===== src/rtl/dds_cmd_pkg.sv =====
// Shared constants and types for the DDS command sequencer.
// DDS_CMD_REPLY_EN adds the REPLY state used for UART status bytes.
package dds_cmd_pkg;

  localparam int FTW_W = 32;
  localparam int PHW_W = 16;
  localparam int AMP_W = 12;
  localparam int TO_W  = 16;

  localparam logic [7:0] CMD_FTW    = 8'h01;
  localparam logic [7:0] CMD_PHASE  = 8'h02;
  localparam logic [7:0] CMD_AMP    = 8'h03;
  localparam logic [7:0] CMD_WAVE   = 8'h04;
  localparam logic [7:0] CMD_LED    = 8'h08;
  localparam logic [7:0] CMD_COMMIT = 8'h10;
  localparam logic [7:0] CMD_CLR    = 8'h7F;

  localparam logic [7:0] RPL_OK      = 8'hA5;
  localparam logic [7:0] RPL_BADCMD  = 8'hE1;
  localparam logic [7:0] RPL_TIMEOUT = 8'hE2;

  typedef enum logic [1:0] {
    WAVE_SINE     = 2'd0,
    WAVE_SQUARE   = 2'd1,
    WAVE_TRIANGLE = 2'd2,
    WAVE_SAW      = 2'd3
  } wave_t;

`ifdef DDS_CMD_REPLY_EN
  typedef enum logic [1:0] {
    ST_IDLE   = 2'd0,
    ST_DECODE = 2'd1,
    ST_XFER   = 2'd2,
    ST_REPLY  = 2'd3
  } state_t;
`else
  typedef enum logic [1:0] {
    ST_IDLE   = 2'd0,
    ST_DECODE = 2'd1,
    ST_XFER   = 2'd2
  } state_t;
`endif

  function automatic logic cmd_is_known(input logic [7:0] cmd);
    return (cmd == CMD_FTW)  || (cmd == CMD_PHASE)  || (cmd == CMD_AMP) ||
           (cmd == CMD_WAVE) || (cmd == CMD_LED)    || (cmd == CMD_COMMIT) ||
           (cmd == CMD_CLR);
  endfunction

endpackage


===== src/rtl/dds_cmd_ctrl_if.sv =====
// Packet, DDS configuration and status bundle of the command sequencer.
// DDS_CMD_REPLY_EN adds the tx_req/tx_data/tx_busy reply channel.
interface dds_cmd_ctrl_if;

  logic                            recv_done;
  logic [7:0]                      dataA;
  logic [15:0]                     dataB;
  logic [15:0]                     dataC;
  logic [7:0]                      dataD;
  logic                            cfg_valid;
  logic                            cfg_ready;
  logic [dds_cmd_pkg::FTW_W-1:0]   cfg_ftw;
  logic [dds_cmd_pkg::PHW_W-1:0]   cfg_phase;
  logic [dds_cmd_pkg::AMP_W-1:0]   cfg_amp;
  logic [1:0]                      cfg_wave;
  logic                            dds_en;
  logic                            led_en;
  logic                            busy;
  logic                            err;
  logic [7:0]                      drop_cnt;
`ifdef DDS_CMD_REPLY_EN
  logic                            tx_req;
  logic [7:0]                      tx_data;
  logic                            tx_busy;

  modport master (
    input  recv_done, dataA, dataB, dataC, dataD, cfg_ready, tx_busy,
    output cfg_valid, cfg_ftw, cfg_phase, cfg_amp, cfg_wave, dds_en,
           led_en, busy, err, drop_cnt, tx_req, tx_data
  );

  modport slave (
    output recv_done, dataA, dataB, dataC, dataD, cfg_ready, tx_busy,
    input  cfg_valid, cfg_ftw, cfg_phase, cfg_amp, cfg_wave, dds_en,
           led_en, busy, err, drop_cnt, tx_req, tx_data
  );
`else
  modport master (
    input  recv_done, dataA, dataB, dataC, dataD, cfg_ready,
    output cfg_valid, cfg_ftw, cfg_phase, cfg_amp, cfg_wave, dds_en,
           led_en, busy, err, drop_cnt
  );

  modport slave (
    output recv_done, dataA, dataB, dataC, dataD, cfg_ready,
    input  cfg_valid, cfg_ftw, cfg_phase, cfg_amp, cfg_wave, dds_en,
           led_en, busy, err, drop_cnt
  );
`endif

endinterface


===== src/rtl/dds_cmd_timeout.sv =====
// Wait-cycle counter: load clears, en counts, o_expire flags the TO_CYC-th enabled cycle.
module dds_cmd_timeout
  import dds_cmd_pkg::*;
#(
  parameter int TO_CYC = 65535
) (
  input  logic i_clk,
  input  logic i_rst,
  input  logic i_load,
  input  logic i_en,
  output logic o_expire
);

  localparam logic [TO_W-1:0] LAST = TO_W'(TO_CYC - 1);

  logic [TO_W-1:0] r_cnt;

  always_ff @(posedge i_clk) begin
    if (i_rst) begin
      r_cnt <= '0;
    end else if (i_load) begin
      r_cnt <= '0;
    end else if (i_en && (r_cnt != LAST)) begin
      r_cnt <= r_cnt + TO_W'(1);
    end
  end

  assign o_expire = i_en && (r_cnt == LAST);

endmodule


===== src/rtl/dds_cmd_ctrl.sv =====
// Decodes UART packets into shadow DDS settings and commits them via valid/ready.
// DDS_CMD_REPLY_EN enables the REPLY state and status byte transmission.
module dds_cmd_ctrl
  import dds_cmd_pkg::*;
#(
  parameter int TO_CYC = 65535
) (
  input  logic           sys_clk,
  input  logic           sys_rst,
  dds_cmd_ctrl_if.master bus
);

  state_t             r_state;
  state_t             w_next_state;
  logic               w_accept;
  logic               w_drop;
  logic               w_xfer_ok;
  logic               w_xfer_to;
  logic               w_to_load;
  logic               w_to_en;
  logic               w_to_expire;

  logic [7:0]         r_cmd;
  logic [15:0]        r_dataB;
  logic [15:0]        r_dataC;
  logic [1:0]         r_dataD;

  logic [FTW_W-1:0]   r_sh_ftw;
  logic [PHW_W-1:0]   r_sh_phase;
  logic [AMP_W-1:0]   r_sh_amp;
  wave_t              r_sh_wave;

  logic [FTW_W-1:0]   r_cfg_ftw;
  logic [PHW_W-1:0]   r_cfg_phase;
  logic [AMP_W-1:0]   r_cfg_amp;
  wave_t              r_cfg_wave;
  logic               r_dds_en;
  logic               r_led_en;
  logic               r_err;
  logic [7:0]         r_drop_cnt;

  // Only the two low aux bits carry meaning in any command.
  logic               w_unused_dataD;
  assign w_unused_dataD = ^bus.dataD[7:2];

`ifdef DDS_CMD_REPLY_EN
  logic [7:0]         r_tx_data;
  logic               r_seen_busy;
  assign w_to_en = (r_state == ST_XFER) || (r_state == ST_REPLY);
`else
  assign w_to_en = (r_state == ST_XFER);
`endif

  dds_cmd_timeout #(
    .TO_CYC   (TO_CYC)
  ) u_timeout (
    .i_clk    (sys_clk),
    .i_rst    (sys_rst),
    .i_load   (w_to_load),
    .i_en     (w_to_en),
    .o_expire (w_to_expire)
  );

  always_ff @(posedge sys_clk) begin
    if (sys_rst) begin
      r_state <= ST_IDLE;
    end else begin
      r_state <= w_next_state;
    end
  end

  always_comb begin
    w_next_state = r_state;
    w_accept     = 1'b0;
    w_drop       = 1'b0;
    w_xfer_ok    = 1'b0;
    w_xfer_to    = 1'b0;
    w_to_load    = 1'b0;
    case (r_state)
      ST_IDLE: begin
        w_accept = bus.recv_done;
        if (bus.recv_done) begin
          w_next_state = ST_DECODE;
        end
      end
      ST_DECODE: begin
        w_drop    = bus.recv_done;
        w_to_load = 1'b1;
        if (r_cmd == CMD_COMMIT) begin
          w_next_state = ST_XFER;
        end else begin
`ifdef DDS_CMD_REPLY_EN
          w_next_state = ST_REPLY;
`else
          w_next_state = ST_IDLE;
`endif
        end
      end
      ST_XFER: begin
        w_drop    = bus.recv_done;
        w_xfer_ok = bus.cfg_ready;
        w_xfer_to = !bus.cfg_ready && w_to_expire;
        if (w_xfer_ok || w_xfer_to) begin
          w_to_load = 1'b1;
`ifdef DDS_CMD_REPLY_EN
          w_next_state = ST_REPLY;
`else
          w_next_state = ST_IDLE;
`endif
        end
      end
`ifdef DDS_CMD_REPLY_EN
      ST_REPLY: begin
        w_drop = bus.recv_done;
        // A transmitter that never responds must not wedge the sequencer.
        if ((r_seen_busy && !bus.tx_busy) || w_to_expire) begin
          w_next_state = ST_IDLE;
        end
      end
`endif
      default: begin
        w_next_state = ST_IDLE;
      end
    endcase
  end

  always_ff @(posedge sys_clk) begin
    if (sys_rst) begin
      r_cmd       <= '0;
      r_dataB     <= '0;
      r_dataC     <= '0;
      r_dataD     <= '0;
      r_sh_ftw    <= '0;
      r_sh_phase  <= '0;
      r_sh_amp    <= '0;
      r_sh_wave   <= WAVE_SINE;
      r_cfg_ftw   <= '0;
      r_cfg_phase <= '0;
      r_cfg_amp   <= '0;
      r_cfg_wave  <= WAVE_SINE;
      r_dds_en    <= 1'b0;
      r_led_en    <= 1'b0;
      r_err       <= 1'b0;
      r_drop_cnt  <= '0;
    end else begin
      if (w_accept) begin
        r_cmd   <= bus.dataA;
        r_dataB <= bus.dataB;
        r_dataC <= bus.dataC;
        r_dataD <= bus.dataD[1:0];
      end
      if (w_drop && (r_drop_cnt != 8'hFF)) begin
        r_drop_cnt <= r_drop_cnt + 8'd1;
      end
      // Placed after the drop counter so a CLR wins over a same-cycle drop.
      if (r_state == ST_DECODE) begin
        case (r_cmd)
          CMD_FTW:   r_sh_ftw   <= {r_dataB, r_dataC};
          CMD_PHASE: r_sh_phase <= r_dataB;
          CMD_AMP:   r_sh_amp   <= r_dataC[AMP_W-1:0];
          CMD_WAVE:  r_sh_wave  <= wave_t'(r_dataD);
          CMD_LED:   r_led_en   <= r_dataD[0];
          CMD_COMMIT: begin
            r_cfg_ftw   <= r_sh_ftw;
            r_cfg_phase <= r_sh_phase;
            r_cfg_amp   <= r_sh_amp;
            r_cfg_wave  <= r_sh_wave;
            r_dds_en    <= r_dataD[0];
          end
          CMD_CLR: begin
            r_err      <= 1'b0;
            r_drop_cnt <= '0;
          end
          default:   r_err      <= 1'b1;
        endcase
      end
      if (w_xfer_to) begin
        r_err    <= 1'b1;
        r_dds_en <= 1'b0;
      end
    end
  end

`ifdef DDS_CMD_REPLY_EN
  always_ff @(posedge sys_clk) begin
    if (sys_rst) begin
      r_tx_data   <= '0;
      r_seen_busy <= 1'b0;
    end else begin
      if ((r_state == ST_DECODE) && (r_cmd != CMD_COMMIT)) begin
        r_tx_data <= cmd_is_known(r_cmd) ? RPL_OK : RPL_BADCMD;
      end
      if (w_xfer_ok) begin
        r_tx_data <= RPL_OK;
      end
      if (w_xfer_to) begin
        r_tx_data <= RPL_TIMEOUT;
      end
      if (w_to_load) begin
        r_seen_busy <= 1'b0;
      end else if ((r_state == ST_REPLY) && bus.tx_busy) begin
        r_seen_busy <= 1'b1;
      end
    end
  end

  assign bus.tx_req  = (r_state == ST_REPLY);
  assign bus.tx_data = r_tx_data;
`endif

  assign bus.cfg_valid = (r_state == ST_XFER);
  assign bus.busy      = (r_state != ST_IDLE);
  assign bus.cfg_ftw   = r_cfg_ftw;
  assign bus.cfg_phase = r_cfg_phase;
  assign bus.cfg_amp   = r_cfg_amp;
  assign bus.cfg_wave  = r_cfg_wave;
  assign bus.dds_en    = r_dds_en;
  assign bus.led_en    = r_led_en;
  assign bus.err       = r_err;
  assign bus.drop_cnt  = r_drop_cnt;

endmodule


===== src/flat_wrapper.sv =====
// flat-port wrapper written by rule: the top's interface ports become plain ports
module dds_cmd_ctrl_flat import dds_cmd_pkg::*;
#(
  parameter int TO_CYC = 65535
)
  (sys_clk, sys_rst, bus_recv_done, bus_dataA, bus_dataB, bus_dataC, bus_dataD, bus_cfg_ready, bus_cfg_valid, bus_cfg_ftw, bus_cfg_phase, bus_cfg_amp, bus_cfg_wave, bus_dds_en, bus_led_en, bus_busy, bus_err, bus_drop_cnt);
  dds_cmd_ctrl_if bus_i ();
  input  logic sys_clk;
  input  logic sys_rst;
  input wire logic [$bits(bus_i.recv_done)-1:0] bus_recv_done;
  input wire logic [$bits(bus_i.dataA)-1:0] bus_dataA;
  input wire logic [$bits(bus_i.dataB)-1:0] bus_dataB;
  input wire logic [$bits(bus_i.dataC)-1:0] bus_dataC;
  input wire logic [$bits(bus_i.dataD)-1:0] bus_dataD;
  input wire logic [$bits(bus_i.cfg_ready)-1:0] bus_cfg_ready;
  output wire logic [$bits(bus_i.cfg_valid)-1:0] bus_cfg_valid;
  output wire logic [$bits(bus_i.cfg_ftw)-1:0] bus_cfg_ftw;
  output wire logic [$bits(bus_i.cfg_phase)-1:0] bus_cfg_phase;
  output wire logic [$bits(bus_i.cfg_amp)-1:0] bus_cfg_amp;
  output wire logic [$bits(bus_i.cfg_wave)-1:0] bus_cfg_wave;
  output wire logic [$bits(bus_i.dds_en)-1:0] bus_dds_en;
  output wire logic [$bits(bus_i.led_en)-1:0] bus_led_en;
  output wire logic [$bits(bus_i.busy)-1:0] bus_busy;
  output wire logic [$bits(bus_i.err)-1:0] bus_err;
  output wire logic [$bits(bus_i.drop_cnt)-1:0] bus_drop_cnt;
  assign bus_i.recv_done = bus_recv_done;
  assign bus_i.dataA = bus_dataA;
  assign bus_i.dataB = bus_dataB;
  assign bus_i.dataC = bus_dataC;
  assign bus_i.dataD = bus_dataD;
  assign bus_i.cfg_ready = bus_cfg_ready;
  assign bus_cfg_valid = bus_i.cfg_valid;
  assign bus_cfg_ftw = bus_i.cfg_ftw;
  assign bus_cfg_phase = bus_i.cfg_phase;
  assign bus_cfg_amp = bus_i.cfg_amp;
  assign bus_cfg_wave = bus_i.cfg_wave;
  assign bus_dds_en = bus_i.dds_en;
  assign bus_led_en = bus_i.led_en;
  assign bus_busy = bus_i.busy;
  assign bus_err = bus_i.err;
  assign bus_drop_cnt = bus_i.drop_cnt;
  dds_cmd_ctrl #(.TO_CYC(TO_CYC)) u_core (.sys_clk(sys_clk), .sys_rst(sys_rst), .bus(bus_i));
endmodule

===== config.mk =====
export PLATFORM = asap7
export DESIGN_NAME = dds_cmd_ctrl_flat
export DESIGN_NICKNAME = d
export VERILOG_FILES = /design/src/rtl/dds_cmd_pkg.sv /design/src/rtl/dds_cmd_ctrl_if.sv /design/src/rtl/dds_cmd_timeout.sv /design/src/rtl/dds_cmd_ctrl.sv /design/src/flat_wrapper.sv
export SDC_FILE = /design/constraint.sdc
export NUM_CORES = 1
export LEC_CHECK = 0
export BUFFER_PORTS_ARGS = -buffer_cell BUFx4_ASAP7_75t_R
export CAP_MARGIN = 20
export CORE_ASPECT_RATIO = 1.25
export CORE_UTILIZATION = 58
export CORNER = TC
export CTS_CLUSTER_DIAMETER = 20
export DETAILED_ROUTE_END_ITERATION = 10
export GPL_ROUTABILITY_DRIVEN = 0
export MAX_ROUTING_LAYER = M5
export PLACE_DENSITY = 0.83
export SLEW_MARGIN = 10
export SYNTH_ARGS = -nofsm -noshare
export SYNTH_HDL_FRONTEND = slang
export SYNTH_SLANG_ARGS = --single-unit

===== constraint.sdc =====
# times in ps, capacitances in fF
create_clock -name sys_clk -period 400 [get_ports sys_clk]
set_clock_uncertainty 20 [all_clocks]
set_input_delay 40 -clock sys_clk [delete_from_list [all_inputs] [get_ports sys_clk]]
set_output_delay 40 -clock sys_clk [all_outputs]
set_load 1 [all_outputs]

Word level (Yosys, flattened, before mapping)
Cells that the tools add are included.

Bits in registers: 195. Bits in latches: 0. RAM bits: 0. Bits in read-only memories: 0. Input bits: 52. Output and inout bits: 75. Word-level logic and storage cells: 71. Memories kept: 0.

Add/sub/neg operators: 2. Multipliers: 0. Divide/modulo/power cells: 0. Magnitude comparators: 0. Equality and inequality tests: 15. Shift-type cells: 0. Mux-type cells: 15. Bitwise gates (word level): 0. Reduce and logical (&&, ||, !) cells: 21.

Operator list (number): 2-to-1 mux 8 bit (3); adder 16 x 1 -> 16 bit, second input constant (1); == test 16 bit, second input constant (1); == test 8 x 2 -> 1 bit, second input constant (2); != test 16 bit, second input constant (1); AND reduction 2 bit (8); adder 8 x 1 -> 8 bit, second input constant (1); == test 8 x 1 -> 1 bit, second input constant (1); == test 8 x 3 -> 1 bit, second input constant (1); == test 8 x 4 -> 1 bit, second input constant (1); == test 8 x 5 -> 1 bit, second input constant (1); == test 8 x 7 -> 1 bit, second input constant (1); != test 8 bit, second input constant (1); 2-to-1 mux 1 bit (6); 2-to-1 mux 2 bit (3); case mux 2 bit (3 select lines) (1); OR reduction 2 bit (3); OR reduction 6 bit (1); logical AND 1 bit (4); != test 2 x 1 -> 1 bit, second input constant (2); case mux 1 bit (2 select lines) (2); nonzero test 2 bit (2); == test 2 x 1 -> 1 bit, second input constant (1); == test 2 bit, second input constant (1); 4 further kinds (4).

Depth between registers and ports, before layout
Gate-level depths: netlist of the first run.

Depth after elaboration: 7. Gate-level depth with buffers: 7. Gate-level depth less buffers: 5.

Cells and area by module
From an unflattened synthesis of the first run, not the netlist that was laid out.

Cell total of the unflattened synthesis: 829. Area total of the unflattened synthesis: 119.337 um^2.

Modules (own cells, without submodules): dds_cmd_ctrl (instances 1, cells each 750, area each 108.490 um^2, seq. area each 52.196 um^2); dds_cmd_timeout (instances 1, cells each 79, area each 10.848 um^2, seq. area each 4.666 um^2).

Worst setup path after synthesis of the first run
OpenSTA, ideal clock, no wires.

Path kind: register to register. From: reg u_core.u_timeout.r_cnt[4]. To: reg u_core.u_timeout.r_cnt[13]. Library setup time: 14.9 ps. Data arrival time: 285.2 ps. Data required time: 365.1 ps. Slack: 79.9 ps. Cell stages (with the launch flop): 7. Buffers on the path: 1. Period minus slack after synthesis: 320.1 ps. Path through: DFFHQNx1 > OR5x1 > OR5x1 > BUFx3 > OR3x1 > XOR2x2 > AND2x4.

Cells in the longest elaborated chain, start to end: 7. Elaborated cells between the ends (all ways): 10. Those cells by class: 1 x add/sub; 2 x eq/ne; 2 x mux; 5 x reduce/logical.

Ends and longest elaborated chain: start: declaration (RTL line dds_cmd_timeout.sv:16) `logic [TO_W-1:0] r_cnt;`; start signal: assignment (RTL line dds_cmd_timeout.sv:24) `r_cnt <= r_cnt + TO_W'(1);`; == test 16 bit (RTL line dds_cmd_timeout.sv:28) `assign o_expire = i_en && (r_cnt == LAST);`; logical AND 1 bit (RTL line dds_cmd_timeout.sv:28); logical AND 1 bit (RTL line dds_cmd_ctrl.sv:102) `w_xfer_to = !bus.cfg_ready && w_to_expire;`; logical OR 1 bit (RTL line dds_cmd_ctrl.sv:103) `if (w_xfer_ok || w_xfer_to) begin`; 2-to-1 mux 1 bit (RTL line dds_cmd_ctrl.sv:103); case mux 1 bit (2 select lines) (RTL line dds_cmd_ctrl.sv:79) `case (r_state)`; OR reduction 2 bit (no line).

Several ways; a longest one is shown, not always the timed one. A chain may end at the register's enable or synchronous reset.

Final worst setup path of the first run
From: reg u_core.r_cmd[7]. To: reg u_core.r_sh_ftw[3].

Cells in the longest elaborated chain, start to end: 2.

Ends and longest elaborated chain: start: declaration (RTL line dds_cmd_ctrl.sv:23) `logic [7:0] r_cmd;`; start signal: assignment (RTL line dds_cmd_ctrl.sv:147) `r_cmd <= bus.dataA;`; == test 8 x 1 -> 1 bit (RTL line dds_cmd_ctrl.sv:157) `case (r_cmd)`; AND reduction 2 bit (no line); end signal: assignment (RTL line dds_cmd_ctrl.sv:158) `CMD_FTW: r_sh_ftw <= {r_dataB, r_dataC};`; end: declaration (RTL line dds_cmd_ctrl.sv:28) `logic [FTW_W-1:0] r_sh_ftw;`.

Every way passes these cells.

==> metrics.yaml, run 1 <==
cts_tree: "built"
switching_share: 0.217
wl_per_cell_um: 1.73
worstPathMaxFanout: 64
synthDistinctLibCells: 30
synth-compound-area-share: 0.209
synth-simple-area-share: 0.181
final_hold_viol_count: 0
dp_slack_ps: 64.6
place_area_um2: 128
chipWidth_um: 14.7
synthAdderAreaFrac: 0
start_util: 0.589
cpPeakStageDelay_ps: 70
setup_viol: 0
period_needed_ps: 346
critPathKind: "reg -> reg"
tightest_slew_ps: 189
synth_seq_cells: 195
cts.sinks: 195
cp_cell_sequence: "AND4x2 > AND5x2 > AND3x1 > BUFx6f > NAND2x1 > OA211x2"
cts.clk_slew.worst_paths_ps: 19
netlist_instances: 869
relSlewSlack: 0.409
nets: 1109
overflow: 0
dr.pass1.iters: 4
place.detailed.hpwl_mm: 1.34
grt_max_degree: 86
floorplan.core_area_um2: 197
powerDensity_mw_per_mm2: 9050
ant_nets: 0
multi_input_area_um2: 46.7
area_growth_pct: 22.7
fp-row-count: 58
layout.cells.most_common: "DFFHQNx1"
dieArea_um2: 261
synthXorXnorAreaFrac: 0.0124
regArea_um2: 56.9
min_path_type: "in -> reg"
postLayoutCellArea_um2: 142
via_per_inst: 6.60
num_vias: 7818
synthesis.area_um2: 116
cp-start-kind: "flop"
insertion_delay_ps: 86
fin_crit_sh: 0.866
slowest_stage: "DFFHQNx1"
yosys_warnings: 1
mostFrequentLayoutCells: "DFFHQNx1 (195), OA211x2 (171), INVx1 (159), NAND2x1 (153), BUFx4 (121)"
rsz0062_at_grt: "false"
seq_power_share: 0.474
io-pin-count: 127
grt_pass1_wl_mm: 3.33
drive_gt1_frac: 0.436
finalSetupTns_ps: 0
layout_setup_ws_ps: 53.5
cts_buffers: 17
clock_tree.buffer_depth: 2
routed-wl-m4_um: 152
crit_path_end_kind: "flop"
grt_util_all_layers: 0.126
leakage_nw: 147
drc: 0
syn_nets: 921
insertedDiodeCount: 0
grt_pass1_vias: 7351
internal_power_mw: 1.01
synth_comb_area_leader: "compound AO/OA/AOI/OAI gates"
avgSynthCellArea_um2: 0.134
vdd_drop_max_mv: 3.19
p_clk_frac: 0.448
final_util: 0.723
fill_cells: 889
combPwrFrac: 0.078
wl_m2_um: 775
drt_iter0_drc: 242
fmax_mhz: 2890
status: "completed"
cp.required_ps: 457
drv_cap: 0
wl_mm: 2.05
synth-seq-area-share: 0.490
finalMaxSlewViolations: 0
switchingPower_mw: 0.280
h-tree-depth: 4
root_buffer: "BUFx4"
m3_length_mm: 1.05
die_h_um: 17.8
portBuffers: 120
arrival_ps: 403
==> through the flow <==
stage	cells	power (mW)	hold slack (ps)
CTS	1184	1.29	1.95
global route	1185	1.31	1.25
detailed placement	1062	0.716	46.5
global placement	1062	0.715	46.1
finish	1185	1.29	5.86
floorplan	869	0.693	39.4
==> power groups by stage <==
stage          clock (mW)  combinational [mW]  sequential, mW
3_3_place_gp            0              0.0828           0.632
6_report            0.577               0.100           0.611
2_1_floorplan           0              0.0631           0.630
4_1_cts             0.580              0.0987           0.612
3_5_place_dp            0              0.0834           0.632
5_1_grt             0.596               0.105           0.611
==> final timing paths <==
path	startpoint	to	slack (ps)	cells after the start
worst min-delay path	bus_dataA[3]	u_core.r_cmd[3]	6	4
worst min register to register	u_core.u_timeout.r_cnt[8]	u_core.u_timeout.r_cnt[8]	46	2
worst max-delay path	u_core.r_cmd[7]	u_core.r_sh_ftw[3]	54	6
worst max register to register	u_core.r_cmd[7]	u_core.r_sh_ftw[3]	54	6
==> cells in the mapped netlist, drive strengths merged <==
cell	count	area, um^2
AND2	13	1.25
AND3	16	1.41
AND4	6	0.627
AND5	6	1.05
AO21	32	2.80
AOI21	1	0.117
AOI211	1	0.175
BUF	61	5.54
DFFHQN	195	56.9
INV	160	7.00
NAND2	153	13.4
NAND3	1	0.160
NOR2	7	0.612
OA21	4	0.408
OA211	171	19.9
OAI21	7	0.816
OR2	3	0.262
OR3	13	1.14
OR4	5	0.510
OR5	5	0.583
XNOR2	2	0.321
XOR2	7	1.12
==> cells by family (layout without fill, tap and decap cells) <==
group                     count (synthesis)  in the layout
DFF                                     195            195
xor gates and xnor gates                  9              9
and+or+nand+nor                         228            228
buffers and inverters                   221            421
AOI/OAI and AO/OA                       216            216
==> worst max-delay path: cells and delay by family, from the launching register on <==
kind / cells / cell delay [ps]
AOI/OAI and AO/OA: 1 / 39
buffers and inverters: 1 / 44
DFF: 1 / 70
and+or+nand+nor: 4 / 141
==> final cells by class <==
| class | count | area share |
|---|---|---|
| clock inverters | 5 | 0.00737 |
| flip-flops and latches | 195 | 0.399 |
| clock buffers | 26 | 0.0454 |
| inverters | 160 | 0.0493 |
| repair buffers | 230 | 0.147 |
| multi-input cells | 453 | 0.328 |
| well taps | 116 | 0.0237 |
==> timing repair <==
action | 4_1_cts | 5_1_grt
setup buffers | 0 | 0
endpoints found under the hold margin | 52 | 1
resized for setup | 0 | 0
hold buffers | 91 | 1
==> flip-flops by register name (all words and copies together) (netlist names), 8 cells and up <==
signal	flops
u_core.r_sh_phase	16
u_core.r_sh_ftw	32
u_core.r_cmd	8
u_core.u_timeout.r_cnt	16
u_core.r_sh_amp	12
u_core.r_dataB	16
u_core.bus.drop_cnt	8
u_core.bus.cfg_ftw	32
u_core.bus.cfg_amp	12
u_core.bus.cfg_phase	16
u_core.r_dataC	16
==> routing by layer <==
| metal | share of wire | vias up | track usage |
|---|---|---|---|
| M1 | - | 3245 | - |
| M2 | 0.38 | 4099 | 0.209 |
| M3 | 0.51 | 379 | 0.199 |
| M4 | 0.074 | 95 | 0.0327 |
| M5 | 0.037 | 0 | 0.0295 |
| M6 | 0 | 0 | - |
| M7 | 0 | - | - |
Power figures use the tool's default switching activity.
==> inputs of run 2 (changes only) <==
--- a/config.mk
+++ b/config.mk
@@ -7,7 +7,7 @@
 export LEC_CHECK = 0
 export BUFFER_PORTS_ARGS = -buffer_cell BUFx4_ASAP7_75t_R
 export CAP_MARGIN = 20
-export CORE_ASPECT_RATIO = 1.25
+export CORE_ASPECT_RATIO = 1.4
 export CORE_UTILIZATION = 58
 export CORNER = TC
 export CTS_CLUSTER_DIAMETER = 20
@@ -15,7 +15,7 @@
 export GPL_ROUTABILITY_DRIVEN = 0
 export MAX_ROUTING_LAYER = M5
 export PLACE_DENSITY = 0.83
-export SLEW_MARGIN = 10
+export SLEW_MARGIN = 0
 export SYNTH_ARGS = -nofsm -noshare
 export SYNTH_HDL_FRONTEND = slang
 export SYNTH_SLANG_ARGS = --single-unit
==> metrics.yaml, run 2 (same netlist as run 1, synthesis figures left out) <==
h-tree-depth: 4
cp.required_ps: 458
grt_pass1_vias: 7351
cts_resized: 0
leakage_nw: 144
finalSetupTns_ps: 0
wl_per_cell_um: 1.71
dieArea_um2: 262
root_buffer: "BUFx4"
period_needed_ps: 362
critPathKind: "reg -> reg"
cts.clk_slew.worst_paths_ps: 18
floorplan.core_area_um2: 196
clock_tree.buffer_depth: 2
start_util: 0.593
fmax_mhz: 2760
grt_pass1_wl_mm: 3.34
cts_buffers: 17
cts_tree: "built"
tightest_slew_ps: 128
wl_mm: 2.03
cp-start-kind: "flop"
place.detailed.hpwl_mm: 1.34
mostFrequentLayoutCells: "DFFHQNx1 (195), OA211x2 (171), INVx1 (159), NAND2x1 (153), BUFx4 (121)"
portBuffers: 120
dr.pass1.iters: 6
overflow: 0
switching_share: 0.229
cts.sinks: 195
setup_viol: 0
fill_cells: 885
io-pin-count: 127
vdd_drop_max_mv: 3.73
status: "completed"
grt_util_all_layers: 0.126
fp-row-count: 61
arrival_ps: 420
combPwrFrac: 0.083
p_clk_frac: 0.403
internal_power_mw: 0.919
nets: 1104
drv_cap: 0
crit_path_end_kind: "flop"
insertion_delay_ps: 85
layout.cells.most_common: "DFFHQNx1"
switchingPower_mw: 0.273
final_util: 0.719
drc: 0
finalMaxSlewViolations: 0
worstPathMaxFanout: 64
fin_crit_sh: 0.905
die_h_um: 18.7
rsz0062_at_grt: "false"
area_growth_pct: 21.1
final_hold_viol_count: 0
seq_power_share: 0.514
via_per_inst: 6.66
chipWidth_um: 14.0
powerDensity_mw_per_mm2: 8470
min_path_type: "in -> reg"
insertedDiodeCount: 0
num_vias: 7911
drt_iter0_drc: 316
drive_gt1_frac: 0.434
grt_max_degree: 96
relSlewSlack: 0.601
ant_nets: 0
## run 2: changes by cell type in the layout (fill, tap and decap cells not counted), sizes merged
cell,previous run,this run
INV,163,166
CKINVDC,2,1
BUF,256,250
## run 2: path summary, 6_finish.rpt
path,end,startpoint,depth (start not counted),slack (ps)
min,u_core.bus.drop_cnt[7],bus_recv_done,4,7
min reg2reg,u_core.u_timeout.r_cnt[8],u_core.u_timeout.r_cnt[8],2,47
max,u_core.r_sh_ftw[6],u_core.r_cmd[7],6,38
max reg2reg,u_core.r_sh_ftw[6],u_core.r_cmd[7],6,38
## run 2: power groups by stage
stage,Clock [mW],Combinational (mW),Sequential [mW]
floorplan,0,0.0631,0.630
global placement,0,0.0822,0.632
detailed placement,0,0.0831,0.632
CTS,0.483,0.0983,0.612
global route,0.498,0.104,0.612
finish,0.480,0.0989,0.612
## run 2: through the flow
step | instances | setup WS (ps) | instance area (um^2) | hold slack (ps) | power (mW)
after CTS | 1187 | 44.9 | 141 | 1.49 | 1.19
final | 1187 | 37.8 | 141 | 6.96 | 1.19
after detailed placement | 1064 | 52.1 | 128 | 46.9 | 0.715
after floorplan | 869 | 79.9 | 116 | 39.4 | 0.693
after global routing | 1187 | 23.9 | 141 | 1.72 | 1.21
after global placement | 1064 | 53.8 | 128 | 45.3 | 0.715
## run 2: metal layers
metal  share of wire  wire [um]  global-route usage  vias to the layer above
M7                 0          0                   -                        -
M6                 0          0                   -                        0
M2              0.37        761               0.203                     4205
M4             0.079        160              0.0344                       89
M1                 -          -                   -                     3236
M3              0.51       1030               0.201                      381
M5             0.038         78              0.0304                        0
## run 2: layout make-up
type                       count  area (um^2)  share of cell area
sequential                   195         56.9               0.404
multi-input combinational    453         46.7               0.332
timing repair buffer         225         20.6               0.147
inverter                     160         7.03              0.0500
clock buffer                  25         4.99              0.0355
tap                          122         3.56              0.0253
clock inverter                 7        0.889             0.00632
## run 2: timing repair
action | 4_1_cts | 5_1_grt
setup buffers | 0 | 0
hold endpoints to repair | 53 | 0
hold buffers | 91 | 0
## run 2: critical path: stages, from the launching register on
cell and delay, ps:
DFFHQNx1 71, AND4x2 49, AND5x2 67, AND3x1 36, BUFx10 38, NAND2x1 15
OA211x2 39
==> inputs of run 3 (changes only) <==
--- a/config.mk
+++ b/config.mk
@@ -5,6 +5,7 @@
 export SDC_FILE = /design/constraint.sdc
 export NUM_CORES = 1
 export LEC_CHECK = 0
+export ABC_AREA = 1
 export BUFFER_PORTS_ARGS = -buffer_cell BUFx4_ASAP7_75t_R
 export CAP_MARGIN = 20
 export CORE_ASPECT_RATIO = 1.4
@@ -14,7 +15,7 @@
 export DETAILED_ROUTE_END_ITERATION = 10
 export GPL_ROUTABILITY_DRIVEN = 0
 export MAX_ROUTING_LAYER = M5
-export PLACE_DENSITY = 0.83
+export PLACE_DENSITY = 0.82
 export SLEW_MARGIN = 0
 export SYNTH_ARGS = -nofsm -noshare
 export SYNTH_HDL_FRONTEND = slang
==> metrics.yaml, run 3 <==
r2r_start: "u_core.u_timeout.r_cnt[6]"
period_needed_ps: 333
portBuffers: 120
fin_hold_ws_ps: 7.39
num_vias: 8339
finalMaxSlewViolations: 0
powerDensity_mw_per_mm2: 8230
yosysMostFrequentCell: "INVx1"
nets: 1234
synth_seq_cells: 195
place.detailed.hpwl_mm: 1.42
min_path_type: "in -> reg"
io-pin-count: 127
h-tree-depth: 4
rsz0062_at_grt: "false"
worstPathMaxFanout: 13
leakage_nw: 152
grt_pass1_vias: 8062
cts_buffers: 17
mostFrequentLayoutCells: "INVx1 (200), DFFHQNx1 (195), OA21x2 (146), BUFx2 (130), BUFx4 (121)"
grt_max_degree: 61
insertion_delay_ps: 87
async_flop_share: 0
area_growth_pct: 23.0
grt_pass1_wl_mm: 3.65
wl_per_cell_um: 1.66
synth_flop_cell: "DFFHQNx1"
arrival_ps: 386
crit_path_end_kind: "flop"
drc: 0
dr.pass1.iters: 4
multi_input_area_um2: 53.5
final_hold_viol_count: 0
wl_mm: 2.19
clock_tree.buffer_depth: 2
fin_crit_sh: 0.832
tightest_slew_ps: 177
synthesis.area_um2: 124
p_total_mw: 1.26
synth-seq-area-share: 0.457
startpoint: "u_core.u_timeout.r_cnt[6]"
synth_top_cell_area_share: 0.457
synth.area.top_cells: "DFFHQNx1 (46%), OA21x2 (12%), INVx1 (7.1%)"
fill_cells: 1002
synth_largest_area_cell: "DFFHQNx1"
floorplan.core_area_um2: 209
setup_viol: 0
netlist_instances: 953
synthDistinctLibCells: 31
critPathKind: "reg -> reg"
finalSetupTns_ps: 0
fmax_mhz: 3000
drive_gt1_frac: 0.454
synth_commonest_cells: "INVx1 (202), DFFHQNx1 (195), OA21x2 (146)"
root_buffer: "BUFx4"
cts_resized: 0
via_per_inst: 6.32
cts_tree: "built"
holdPathStages: 4
cts.clk_slew.worst_paths_ps: 19
cp.required_ps: 453
grt_util_all_layers: 0.130
cp-start-kind: "flop"
rr_worst_depth: 8
drt_iter0_drc: 195
cts.sinks: 195
ant_nets: 0
cts_setup_buffers: 0
layout.cells.most_common: "INVx1"
syn_nets: 1005
avgSynthCellArea_um2: 0.131
relSlewSlack: 0.447
worstHoldStart: "bus_dataA[7]"
regArea_um2: 56.9
place_area_um2: 137
dp_cells: 1160
overflow: 0
yosys_warnings: 1
chipWidth_um: 14.4
die_h_um: 19.3
status: "completed"
start_util: 0.594
fp-row-count: 63
postLayoutCellArea_um2: 153
insertedDiodeCount: 0
layout.cells.non_filler: 1319
drv_cap: 0
vdd_drop_max_mv: 3.98
dieArea_um2: 278
[run 3: cell types whose count changed in the layout (fill, tap and decap cells not counted), moves of 33 or more]
cell | previous run | this run
OA21x2 | 4 | 146
NAND2x1 | 153 | 93
INVx1 | 159 | 200
NOR2x1 | 7 | 63
AOI211x1 | 1 | 34
OA211x2 | 171 | 64
BUFx2 | 94 | 130
[run 3: logic make-up after synthesis]
| family | Yosys count | synth area share |
|---|---|---|
| AOI/OAI and AO/OA | 280 | 0.259 |
| xor gates and xnor gates | 2 | 0.00258 |
| buffers and inverters | 259 | 0.113 |
| DFF | 195 | 0.457 |
| and+or+nand+nor | 217 | 0.168 |
[run 3: per-stage QoR]
stage / utilization / setup WS [ps]
6_report: 0.731 / 67.1
5_1_grt: 0.731 / 54.0
4_1_cts: 0.731 / 65.3
3_5_place_dp: 0.654 / 69.7
3_3_place_gp: 0.654 / 71.0
2_1_floorplan: - / 118
[run 3: repair_timing]
action / in CTS / in global routing
hold buffers: 128 / 1
hold endpoints to repair: 46 / 1
endpoints found under the setup margin: 0 / 0
[run 3: power breakdown]
| part | switching, mW | internal [mW] |
|---|---|---|
| Sequential | 0.00861 | 0.598 |
| Clock | 0.213 | 0.310 |
| Combinational | 0.0606 | 0.0700 |
| Total | 0.282 | 0.978 |
[run 3: cell type report]
class | count | share of cell area
Tap cell | 126 | 0.0240
Sequential cell | 195 | 0.371
Multi-Input combinational cell | 499 | 0.349
Clock inverter | 5 | 0.00610
Clock buffer | 25 | 0.0373
Inverter | 208 | 0.0604
Timing Repair Buffer | 261 | 0.151
[run 3: worst max-delay path, cell delays in order, from the launching register on]
cell and delay (ps):
DFFHQNx1 76, NOR2x2 25, NAND2x1 23, NOR2x1 22, AOI21x1 57, INVx2 33, OR2x2 32, BUFx2 19
AOI21x1 11
[run 3: path summary, 6_finish.rpt]
kind	endpoint	slack (ps)
setup / recovery	u_core.r_state[1]	67
hold / removal	u_core.r_cmd[7]	7
setup reg to reg	u_core.r_state[1]	67
hold reg to reg	u_core.r_sh_ftw[11]	38
[run 3: metal layers]
layer,track usage,share of wire,wire (um)
M7,-,0,0
M5,0.0309,0.036,78
M6,-,0,0
M4,0.0278,0.060,132
M3,0.218,0.53,1160
M2,0.207,0.38,827
